==> config.mk <==
export PLATFORM = ihp-sg13g2
export DESIGN_NAME = fetch_unit
export DESIGN_NICKNAME = d
export VERILOG_FILES = /design/src/rtl/toy_pkg.sv /design/src/rtl/fetch_queue.sv /design/src/rtl/fetch_unit.sv
export SDC_FILE = /design/constraint.sdc
export NUM_CORES = 1
export LEC_CHECK = 0
export BUFFER_PORTS_ARGS = -buffer_cell sg13g2_buf_2
export CAP_MARGIN = 10
export CELL_PAD_IN_SITES_DETAIL_PLACEMENT = 0
export CELL_PAD_IN_SITES_GLOBAL_PLACEMENT = 1
export CORE_MARGIN = 22
export CORE_UTILIZATION = 45
export DETAILED_ROUTE_END_ITERATION = 10
export PLACE_DENSITY_LB_ADDON = 0.1
export SYNTH_ARGS = -nofsm -noshare
export SYNTH_HDL_FRONTEND = slang
export SYNTH_HIERARCHICAL = 1
export SYNTH_SLANG_ARGS = --single-unit
==> constraint.sdc <==
create_clock -name clk -period 1.9 [get_ports clk]
set_clock_uncertainty 0.2 [all_clocks]
set_input_delay 0.095 -clock clk [delete_from_list [all_inputs] [get_ports clk]]
set_output_delay 0.095 -clock clk [all_outputs]
set_load 0.05 [all_outputs]
==> src/rtl/toy_pkg.sv <==
// toy_pkg: shared CPU width constants and fetch reset address
package toy_pkg;
  localparam int TOY_ADDR_W = 12;
  localparam int TOY_INST_W = 16;
  localparam int TOY_RESET_PC = 0;
endpackage

==> src/rtl/fetch_queue.sv <==
// fetch_queue: circular {pc,inst} buffer; push/pop/flush in, head entry and count out
module fetch_queue #(
  parameter int AW = 12,
  parameter int IW = 16,
  parameter int DEPTH = 2,
  localparam int PW = $clog2(DEPTH),
  localparam int CW = $clog2(DEPTH) + 1
) (
  input  logic          clk,
  input  logic          rst,
  input  logic          push,
  input  logic          pop,
  input  logic          flush,
  input  logic [AW-1:0] wr_pc,
  input  logic [IW-1:0] wr_inst,
  output logic [AW-1:0] head_pc,
  output logic [IW-1:0] head_inst,
  output logic [CW-1:0] count
);
  logic [AW-1:0] pc_mem [DEPTH];
  logic [IW-1:0] inst_mem [DEPTH];
  logic [PW-1:0] wptr, rptr;
  assign head_pc = pc_mem[rptr];
  assign head_inst = inst_mem[rptr];
  always_ff @(posedge clk) begin
    if (rst) begin
      wptr <= '0;
      rptr <= '0;
      count <= '0;
      for (int i = 0; i < DEPTH; i++) begin
        pc_mem[i] <= '0;
        inst_mem[i] <= '0;
      end
    end else if (flush) begin
      wptr <= '0;
      rptr <= '0;
      count <= '0;
    end else begin
      if (push) begin
        pc_mem[wptr] <= wr_pc;
        inst_mem[wptr] <= wr_inst;
        wptr <= wptr + 1'b1;
      end
      if (pop) rptr <= rptr + 1'b1;
      count <= count + CW'(push) - CW'(pop);
    end
  end
endmodule

==> src/rtl/fetch_unit.sv <==
// fetch_unit: fetch PC + queue; imem_addr/imem_inst to memory, redirect/halt control, inst_valid/ready/out/pc/count to decode
module fetch_unit
  import toy_pkg::*;
#(
  parameter int ADDR_W = TOY_ADDR_W,
  parameter int INST_W = TOY_INST_W,
  parameter int DEPTH = 2,
  parameter int RESET_PC = TOY_RESET_PC
) (
  input  logic                     clk,
  input  logic                     rst,
  output logic [ADDR_W-1:0]        imem_addr,
  input  logic [INST_W-1:0]        imem_inst,
  input  logic                     redirect_valid,
  input  logic [ADDR_W-1:0]        redirect_pc,
  input  logic                     halt,
  output logic                     inst_valid,
  input  logic                     inst_ready,
  output logic [INST_W-1:0]        inst_out,
  output logic [ADDR_W-1:0]        inst_pc,
  output logic [$clog2(DEPTH):0]   count
);
  localparam int CW = $clog2(DEPTH) + 1;
  localparam logic [CW-1:0] FULL = CW'(DEPTH);
  logic [ADDR_W-1:0] fpc;
  logic push, pop;
  assign imem_addr = fpc;
  assign inst_valid = count != '0;
  assign pop = inst_valid && inst_ready;
  assign push = !halt && !redirect_valid && (count < FULL || pop);
  always_ff @(posedge clk) begin
    if (rst) fpc <= ADDR_W'(RESET_PC);
    else if (redirect_valid) fpc <= redirect_pc;
    else if (push) fpc <= fpc + 1'b1;
  end
  fetch_queue #(.AW(ADDR_W), .IW(INST_W), .DEPTH(DEPTH)) u_queue (
    .clk(clk),
    .rst(rst),
    .push(push),
    .pop(pop),
    .flush(redirect_valid),
    .wr_pc(fpc),
    .wr_inst(imem_inst),
    .head_pc(inst_pc),
    .head_inst(inst_out),
    .count(count)
  );
endmodule

==> results.md, run 1 <==
| Quantity | Reported |
|:---|:---|
| Root buf cell | buf_4 |
| Metal4 wire length | 76 um |
| Number of H-tree levels | 4 |
| Depth of the most critical reg-to-reg path | 6 |
| Violation count after the first detailed-routing iteration | 142 |
| Ant diodes | 0 |
| Reg-to-Reg Start | u_queue/count[1] |
| Worst endpoint data arrival time | 1.72 ns |
| Worst slew margin | 89.2% |
| Fin worst setup slack | 0.186 ns |
| DRT antenna net count | 0 |
| Die area | 28,600 um2 |
| Post-route DRC violation count | 0 |
| TritonCTS Buffers | 17 |
| Combined area of all synthesized cells | 7060 um2 |
| PnR Total Power | 3.53 mW |
| Maximum frequency from static timing analysis | 583 MHz |
| Fin nets | 655 |
| Max Slew Vio Count | 0 |
| Post-synthesis area per instance | 17.7 um2 |
| Terminus of the critical flop-to-flop path | u_queue/inst_mem[0][8] |
| Cts repair resizes | 0 |
| Worst Path Max Fanout | 8 |
| Cell accounting for the most synthesized area | dfrbpq_1 |
| Vias after detailed routing | 3,356 |
| Portion of synthesized cell area occupied by the leading cell type | 50.7% |
| Die span in y | 169 um |
| Highest-count cells in the layout ignoring fill and taps | 79 x buf_2, 73 x dfrbpq_1, 73 x tiehi |
| Uppermost routed layer | Metal4 |
| Top Ports | 76 |
| Min-Delay Startpoint | u_queue/inst_mem[1][6] |
| Total count of hold-check failures in the final report | 0 |
| Relative area change from synthesis to final layout | 31.9% |
| Initial standard-cell utilization of the core | 46.8% |
| Detailed Route WL | 14,200 um |
| Vias per std cell | 5.35 |
| Number of antenna violations at the first check in global routing | 0 |
| Reg-to-reg setup timing slack | 0.19 ns |
| Mapped Cells | 398 |
| Pins over their fanout limit | 1 |
| Min-Delay Path Depth | 2 |
| Cell leakage power | 408 nW |
| P_sw | 0.623 mW |
| Final period utilization | 90.2% |
| Vias in the first global route | 3,585 |
| CTS sink cnt | 73 |
| Top cells by area, synth | dfrbpq_1 51%, a21oi_1 7.8%, mux2_1 7.5%, nand3b_1 5.2%, o21ai_1 4.8% |
| Fraction of layout cells with a size suffix above 1 | 17.2% |
| Sequential area share after synthesis | 50.7% |
| Clock-pin slew of the registers on the worst-case setup and hold paths | 0.03 ns |
| Maximum resistive drop on vdd | 8.47 mV |
| Most common library cell in the layout ignoring fill and taps | buf_2 |
| Final Critical Period | 1.71 ns |
| Combined global-route utilization of all metal layers | 6.91% |
| CP required | 1.91 ns |
| Number of post-CTS setup repair buffers | 0 |
| Detailed-routing wirelength on Metal2 | 7960 um |
| Proportion of power drawn by flip-flops and latches | 61.0% |
| Number of tap instances | 0 |
| Setup tns final | 0 ns |
| Worst Max-Slew Pin Slew | 0.272 ns |
| Metal3 routed wirelength | 6170 um |
| Die Wd | 169 um |
| Failing checks | max-fanout violations |
| Global-route wire length before repair | 22,700 um |
| Max-cap violation count | 0 |
| Number of unique standard cell types used by synthesis | 31 |
| RePlAce Congestion | 0.513 |
| Post-placement worst setup slack | 0.258 ns |
| Clock latency on the worst-skew pair | 0.33 ns |
| Sort of element at the start of the critical path | flop |
| Final setup viols | 0 |
| Post-detailed-route wirelength per cell | 22.7 um |
| CTS tree | built |
| Port Buf Inserts | 75 |
| Total iterations of the first detailed-routing run | 4 |
| Core Footprint | 15,100 um2 |
| Largest net degree at the start of global routing | 17 |
| Number of register bits inferred by synthesis | 73 |
| Type of the setup path with the least slack | flop to flop |
| Warnings, synthesis | 4 |
| Outcome | complete, but fails checks |
| Fraction of power spent switching nets | 17.7% |
| Internal power | 2.90 mW |
| Global route total overflow | 0 |
| Number of cell rows | 32 |
| HPWL reported at the end of detailed placement | 10,700 um |
| Number of fillers in the final layout | 825 |
| Hold-fix buffers, CTS | 36 |
| Share of power burned in the clock network | 30.1% |
| Type of the worst min-delay path | flop to flop |
| Unrepaired setup endpoints after global routing | no |
| Number of buffers on the longest clock path | 2 |
| Portion of total power attributed to combinational logic | 8.9% |
| WHS Endpoint | u_queue/inst_mem[1][6] |
| Worst setup EP type | flop |
| Power density over cell area | 379 nW/um2 |
[cell families after synthesis]
kind of cell	count (synthesis)	synth area share [%]
compound gates	108	14.6
xor+xnor	8	1.65
buf+inv	42	6.04
flops	73	50.7
mux	29	7.46
other cells	2	0.206
simple gates	136	19.4
[flip-flops by register name, summed over array words and instances (netlist names), named ones only]
| name | count |
|---|---|
| u_queue/rptr | 1 |
| u_queue/pc_mem | 24 |
| u_queue/count | 2 |
| imem_addr | 12 |
| u_queue/inst_mem | 32 |
| u_queue/wptr | 1 |
[layer usage]
layer | track usage, % | up-vias
Metal1 | - | 1851
Metal2 | 17.7 | 1480
Metal3 | 10.7 | 25
Metal4 | 0 | 0
Metal5 | 0 | -
[worst max-delay path by stage]
stage	depth (start not counted)	to	start
after global placement	7	u_queue/inst_mem[1][1]	u_queue/count[1]
final	6	u_queue/inst_mem[0][8]	u_queue/count[1]
after CTS	6	u_queue/inst_mem[0][8]	u_queue/count[1]
after floorplan	7	u_queue/pc_mem[1][5]	u_queue/count[1]
after detailed placement	7	u_queue/inst_mem[1][0]	u_queue/count[1]
after global routing	6	u_queue/inst_mem[0][8]	u_queue/count[1]
[power groups by stage]
| stage | combinational, mW | sequential [mW] | clock [mW] |
|---|---|---|---|
| 2_1_floorplan | 0.156 | 2.19 | 0 |
| 3_3_place_gp | 0.266 | 2.17 | 0 |
| 3_5_place_dp | 0.269 | 2.17 | 0 |
| 4_1_cts | 0.315 | 2.15 | 1.09 |
| 5_1_grt | 0.344 | 2.15 | 1.15 |
| 6_report | 0.315 | 2.15 | 1.06 |
[critical path: stages, from the launching register on]
cell,delay (ns)
dfrbpq_1,0.20
nor2b_2,0.13
nor3_1,0.22
nor2b_2,0.27
nand3b_1,0.11
dlygate4sd3_1,0.39
a21oi_1,0.06
[cell type report]
type	count	area (um2)	area share (%)
multi-input cells	281	3040	32.7
inverters	8	43.5	0.468
clock inverters	7	38.1	0.409
tie cells	73	530	5.69
repair buffers	168	1690	18.1
flip-flops and latches	73	3580	38.4
clock buffers	17	392	4.21
[cells in the mapped netlist (all sizes together)]
cell,number
xnor2,7
and4,4
mux2,29
a21o,1
a22oi,1
tiehi,2
nand3b,29
o21ai,37
nand3,31
nor2,7
nor2b,3
nor3,11
nand4,1
or3,1
xor2,1
buf,34
a21oi,66
and3,4
nor4,4
nand2b,1
inv,8
a221oi,3
or4,1
nand2,35
or2,4
dfrbpq,73
[per-stage QoR]
stage,cell area (um2),hold WS [ns],utilization [%],instances
after global routing,9310,0.0984,61.7,627
after floorplan,7570,-0.0523,-,469
after detailed placement,8290,0.0880,54.9,567
final,9310,0.0969,61.7,627
after global placement,8290,0.0812,54.9,567
after CTS,9310,0.101,61.7,627
Note: power is estimated with default switching activity, not from simulation.
==> inputs of run 2 (changes only) <==
--- a/config.mk
+++ b/config.mk
@@ -7,10 +7,10 @@
 export LEC_CHECK = 0
 export BUFFER_PORTS_ARGS = -buffer_cell sg13g2_buf_2
 export CAP_MARGIN = 10
-export CELL_PAD_IN_SITES_DETAIL_PLACEMENT = 0
+export CELL_PAD_IN_SITES_DETAIL_PLACEMENT = 1
 export CELL_PAD_IN_SITES_GLOBAL_PLACEMENT = 1
 export CORE_MARGIN = 22
-export CORE_UTILIZATION = 45
+export CORE_UTILIZATION = 30
 export DETAILED_ROUTE_END_ITERATION = 10
 export PLACE_DENSITY_LB_ADDON = 0.1
 export SYNTH_ARGS = -nofsm -noshare
==> results.md, run 2 (synthesis gave the netlist of run 1 again) <==
| Quantity | Reported |
|:---|:---|
| TritonCTS Buffers | 17 |
| Global route total overflow | 0 |
| Final period utilization | 93.7% |
| Worst setup EP type | flop |
| Cts repair resizes | 0 |
| Vias in the first global route | 3,817 |
| Final Critical Period | 1.78 ns |
| Number of H-tree levels | 4 |
| Total count of hold-check failures in the final report | 0 |
| Top Ports | 76 |
| Clock-pin slew of the registers on the worst-case setup and hold paths | 0.03 ns |
| CTS sink cnt | 73 |
| Final setup viols | 0 |
| Post-detailed-route wirelength per cell | 25.8 um |
| Global routing Metal4 resource utilization | 0% |
| Worst Max-Slew Pin Slew | 0.302 ns |
| Combined global-route utilization of all metal layers | 5.88% |
| Global-route wire length before repair | 25,600 um |
| Number of tap instances | 0 |
| Type of the worst min-delay path | input pin to flop |
| Core Footprint | 23,200 um2 |
| Total iterations of the first detailed-routing run | 4 |
| Clock latency on the worst-skew pair | 0.30 ns |
| Fraction of layout cells with a size suffix above 1 | 17.5% |
| Register ranked first by flip-flop count | u_queue/inst_mem |
| Post-placement worst setup slack | 0.181 ns |
| Detailed Route WL | 16,400 um |
| Global routing Metal3 resource utilization | 9.44% |
| Highest-count cells in the layout ignoring fill and taps | 79 x buf_2, 73 x dfrbpq_1, 73 x tiehi |
| Number of buffers on the longest clock path | 2 |
| Crit path from | redirect_valid |
| Outcome | complete, but fails checks |
| Max Slew Vio Count | 0 |
| Maximum resistive drop on vdd | 9.09 mV |
| Critical-path cell with the highest stage delay | dlygate4sd3_1 |
| Number of cell rows | 40 |
| Number of fillers in the final layout | 1,619 |
| Initial standard-cell utilization of the core | 30.5% |
| Power density over cell area | 439 nW/um2 |
| Seq. cell area | 3580 um2 |
| WHS Endpoint | u_queue/pc_mem[0][3] |
| RePlAce Congestion | 0.524 |
| Die span in y | 197 um |
| Min-Delay Path Depth | 5 |
| Ant diodes | 0 |
| Area used by multi-input combinational logic | 3040 um2 |
| Reg-to-Reg Start | u_queue/count[1] |
| Sort of element at the start of the critical path | input pin |
| DRT antenna net count | 0 |
| Depth of the most critical reg-to-reg path | 7 |
| Global route hottest layer | Metal2 |
| Most frequent cell on the critical path | buf_1 |
| Min-Delay Startpoint | halt |
| Port Buf Inserts | 75 |
| Metal2 track utilization from global routing | 14.6% |
| Type of the setup path with the least slack | input pin to flop |
| Terminus of the critical flop-to-flop path | u_queue/inst_mem[1][3] |
| Fin nets | 664 |
| Largest stage delay on the critical path | 0.36 ns |
| Vias after detailed routing | 3,445 |
| Die Wd | 197 um |
| Worst endpoint data arrival time | 1.76 ns |
| Largest register FFs | 32 |
| Die area | 39,000 um2 |
| Vias per std cell | 5.42 |
| Maximum frequency from static timing analysis | 562 MHz |
| Failing checks | max-fanout violations |
| Reg-to-reg setup timing slack | 0.17 ns |
| Cell leakage power | 840 nW |
| Post-route DRC violation count | 0 |
| Crit path cell chain | dlygate4sd3_1 -> buf_2 -> buf_1 -> buf_1 -> buf_1 -> nor3_1 -> nand4_1 -> nand3_1 -> dlygate4sd3_1 |
| Root buf cell | buf_8 |
| Most common library cell in the layout ignoring fill and taps | buf_2 |
| Setup tns final | 0 ns |
| CP required | 1.88 ns |
| Unrepaired setup endpoints after global routing | no |
| Largest net degree at the start of global routing | 17 |
| Violation count after the first detailed-routing iteration | 160 |
| Worst slew margin | 87.9% |
| Pins over their fanout limit | 1 |
| End-of-flow core utilization | 42.3% |
| Number of antenna violations at the first check in global routing | 0 |
| Worst Path Max Fanout | 8 |
| Fin worst setup slack | 0.120 ns |
| Max-cap violation count | 0 |
| Relative area change from synthesis to final layout | 38.8% |
| HPWL reported at the end of detailed placement | 12,500 um |
| CTS tree | built |
-- run 2: cell count changes in the layout (fill, tap and decap cells not counted), sizes merged --
cell | previous run | this run
buf | 149 | 154
dlygate4sd3 | 36 | 40
-- run 2: timing repair --
item	CTS	global route
endpoints found under the hold margin	51	0
setup buffers	0	0
hold buffers	40	0
-- run 2: metal layers --
layer | up-vias | wire, um | share of wire, %
Metal5 | - | 0 | 0
Metal1 | 1877 | - | -
Metal3 | 14 | 7300 | 44
Metal4 | 0 | 56 | 0.34
Metal2 | 1554 | 9040 | 55
-- run 2: area by class of cell --
| class | instances | share of cell area, % |
|---|---|---|
| flip-flops and latches | 73 | 36.5 |
| repair buffers | 177 | 18.6 |
| multi-input cells | 281 | 31.0 |
| clock buffers | 17 | 7.65 |
| inverters | 8 | 0.444 |
| tie cells | 73 | 5.41 |
| clock inverters | 7 | 0.389 |
-- run 2: worst max-delay path: cells and delay by family --
family / cells / cell delay [ns]
and+or+nand+nor: 3 / 0.33
buffers and inverters: 6 / 1.34
-- run 2: worst max-delay path by stage --
stage	slack [ns]	depth (start not counted)	endpoint
6_report	0.12	9	imem_addr[9]
3_3_place_gp	0.26	7	u_queue/pc_mem[1][10]
5_1_grt	0.0002	7	u_queue/inst_mem[1][3]
2_1_floorplan	0.29	7	u_queue/pc_mem[1][5]
4_1_cts	0.12	9	imem_addr[9]
3_5_place_dp	0.18	7	u_queue/inst_mem[1][3]
-- run 2: metrics by stage --
| stage | cell area [um2] | std cells | hold slack, ns | power (mW) |
|---|---|---|---|---|
| floorplan | 7570 | 469 | -0.0523 | 2.35 |
| global route | 9800 | 636 | 0.0820 | 4.45 |
| CTS | 9800 | 636 | 0.0712 | 4.35 |
| detailed placement | 8360 | 572 | 0.0886 | 2.45 |
| global placement | 8360 | 572 | 0.0844 | 2.45 |
| finish | 9800 | 636 | 0.0838 | 4.30 |
-- run 2: power by group --
group,switching [mW],internal [mW]
Clock,0.550,1.27
Combinational,0.185,0.143
Sequential,0.0276,2.13
Total,0.763,3.54
==> inputs of run 3 (changes only) <==
--- a/config.mk
+++ b/config.mk
@@ -7,9 +7,9 @@
 export LEC_CHECK = 0
 export BUFFER_PORTS_ARGS = -buffer_cell sg13g2_buf_2
 export CAP_MARGIN = 10
-export CELL_PAD_IN_SITES_DETAIL_PLACEMENT = 1
-export CELL_PAD_IN_SITES_GLOBAL_PLACEMENT = 1
-export CORE_MARGIN = 22
+export CELL_PAD_IN_SITES_DETAIL_PLACEMENT = 2
+export CELL_PAD_IN_SITES_GLOBAL_PLACEMENT = 2
+export CORE_MARGIN = 20
 export CORE_UTILIZATION = 30
 export DETAILED_ROUTE_END_ITERATION = 10
 export PLACE_DENSITY_LB_ADDON = 0.1
==> results.md, run 3 (synthesis gave the netlist of run 1 again) <==
| Quantity | Reported |
|:---|:---|
| Highest-count cells in the layout ignoring fill and taps | 79 x buf_2, 73 x dfrbpq_1, 73 x tiehi |
| Critical-path cell with the highest stage delay | nand2b_1 |
| Global route total overflow | 0 |
| DRT antenna net count | 0 |
| Reg-to-Reg Start | u_queue/count[1] |
| Largest register FFs | 32 |
| Type of the setup path with the least slack | flop to flop |
| Worst setup EP type | flop |
| Cell leakage power | 850 nW |
| Detailed Route WL | 16,500 um |
| Worst Max-Slew Pin Slew | 0.312 ns |
| Number of buffers on the longest clock path | 2 |
| Maximum frequency from static timing analysis | 621 MHz |
| Clock latency on the worst-skew pair | 0.29 ns |
| TritonCTS Buffers | 17 |
| Reg-to-reg setup timing slack | 0.29 ns |
| Register ranked first by flip-flop count | u_queue/inst_mem |
| Depth of the most critical reg-to-reg path | 7 |
| Vias after detailed routing | 3,331 |
| HPWL reported at the end of detailed placement | 12,700 um |
| Number of post-CTS setup repair buffers | 0 |
| Die span in y | 193 um |
| Crit path to | u_queue/inst_mem[0][0] |
| Root buf cell | buf_8 |
| Outcome | complete, but fails checks |
| Final Critical Period | 1.61 ns |
| Unrepaired setup endpoints after global routing | no |
| Post-detailed-route wirelength per cell | 26.5 um |
| Global-route wire length before repair | 25,500 um |
| Max-cap violation count | 0 |
| Post-route DRC violation count | 0 |
| CP bufs+invs | 2 |
| Largest stage delay on the critical path | 0.25 ns |
| Largest net degree at the start of global routing | 17 |
| Die area | 37,400 um2 |
| Number of H-tree levels | 4 |
| Most common library cell in the layout ignoring fill and taps | buf_2 |
| Crit path cell chain | nor2b_2 -> nor3_1 -> buf_1 -> nand2b_1 -> buf_1 -> o21ai_1 -> a21oi_1 |
| Ant diodes | 0 |
| Violation count after the first detailed-routing iteration | 102 |
| Total count of hold-check failures in the final report | 0 |
| CP Depth | 7 |
| Vias per std cell | 5.36 |
| Type of the worst min-delay path | flop to flop |
| Relative area change from synthesis to final layout | 36.4% |
| Core Footprint | 22,600 um2 |
| Max Slew Vio Count | 0 |
| Setup tns final | 0 ns |
| Total iterations of the first detailed-routing run | 4 |
| Worst endpoint data arrival time | 1.58 ns |
| Cts repair resizes | 0 |
| Number of cell rows | 39 |
| Clock-pin slew of the registers on the worst-case setup and hold paths | 0.03 ns |
| Top Ports | 76 |
| Pins over their fanout limit | 1 |
| Final setup viols | 0 |
| PnR Total Power | 4.28 mW |
| Number of fillers in the final layout | 1,494 |
| Vias in the first global route | 3,757 |
| Failing checks | max-fanout violations |
| Fin nets | 650 |
| Fraction of layout cells with a size suffix above 1 | 17.7% |
| Combined global-route utilization of all metal layers | 6.05% |
| Terminus of the critical flop-to-flop path | u_queue/inst_mem[0][0] |
| CTS tree | built |
| Sort of element at the start of the critical path | flop |
| Worst Path Max Fanout | 8 |
| CTS sink cnt | 73 |
| Port Buf Inserts | 75 |
| Most frequent cell on the critical path | buf_1 |
| Crit path from | u_queue/count[1] |
| Fin worst setup slack | 0.290 ns |
| Power density over cell area | 445 nW/um2 |
| Maximum resistive drop on vdd | 9.60 mV |
| Number of antenna violations at the first check in global routing | 0 |
| Worst slew margin | 87.5% |
| Die Wd | 193 um |
| RePlAce Congestion | 0.506 |
| Number of tap instances | 0 |
| Initial standard-cell utilization of the core | 31.3% |
| CP required | 1.87 ns |
| Final period utilization | 84.7% |
| Post-placement worst setup slack | 0.220 ns |
| Critical path's top delay family | simple AND/OR/NAND/NOR gates |
-- run 3: per-layer routing --
layer | routed length (um) | vias to the layer above | global-route usage, %
Metal1 | - | 1846 | -
Metal2 | 9460 | 1477 | 15.5
Metal3 | 6990 | 8 | 9.36
Metal4 | 34 | 0 | 0
Metal5 | 0 | - | 0
-- run 3: worst min-delay path by stage --
stage	start	endpoint	slack, ns	cells after the start
2_1_floorplan	rst	imem_addr[0]	-0.05	1
3_3_place_gp	rst	u_queue/pc_mem[0][4]	0.08	2
3_5_place_dp	rst	u_queue/pc_mem[0][4]	0.08	2
4_1_cts	u_queue/pc_mem[1][5]	u_queue/pc_mem[1][5]	0.1	2
5_1_grt	u_queue/pc_mem[1][1]	u_queue/pc_mem[1][1]	0.11	2
6_report	u_queue/pc_mem[1][6]	u_queue/pc_mem[1][6]	0.1	2
-- run 3: what timing repair did --
item,4_1_cts,5_1_grt
hold endpoints to repair,58,0
endpoints found under the setup margin,0,0
hold buffers,32,0
-- run 3: layout make-up --
cell class / instances / area, um2 / area share (%)
Sequential cell: 73 / 3580 / 37.1
Multi-Input combinational cell: 281 / 3040 / 31.6
Timing Repair Buffer: 163 / 1650 / 17.1
Clock buffer: 17 / 749 / 7.78
Tie cell: 73 / 530 / 5.50
Inverter: 8 / 43.5 / 0.452
Clock inverter: 7 / 38.1 / 0.396
-- run 3: stage by stage --
step | cells | hold WS, ns | utilization (%) | cell area [um2]
final | 622 | 0.0952 | 42.6 | 9630
after global routing | 622 | 0.108 | 42.6 | 9630
after CTS | 622 | 0.0991 | 42.6 | 9630
after detailed placement | 566 | 0.0806 | 36.8 | 8320
after global placement | 566 | 0.0811 | 36.8 | 8320
after floorplan | 469 | -0.0523 | - | 7570
-- run 3: where the power goes --
group | internal (mW) | switching [mW]
logic | 0.132 | 0.185
clock network | 1.27 | 0.542
registers | 2.13 | 0.0269
total | 3.53 | 0.754
-- run 3: worst register-to-register path, stage by stage, from the launching register on --
cell      delay [ns]
dfrbpq_1        0.20
nor2b_2         0.13
nor3_1          0.16
buf_1           0.14
nand2b_1        0.25
buf_1           0.19
o21ai_1         0.13
a21oi_1         0.08
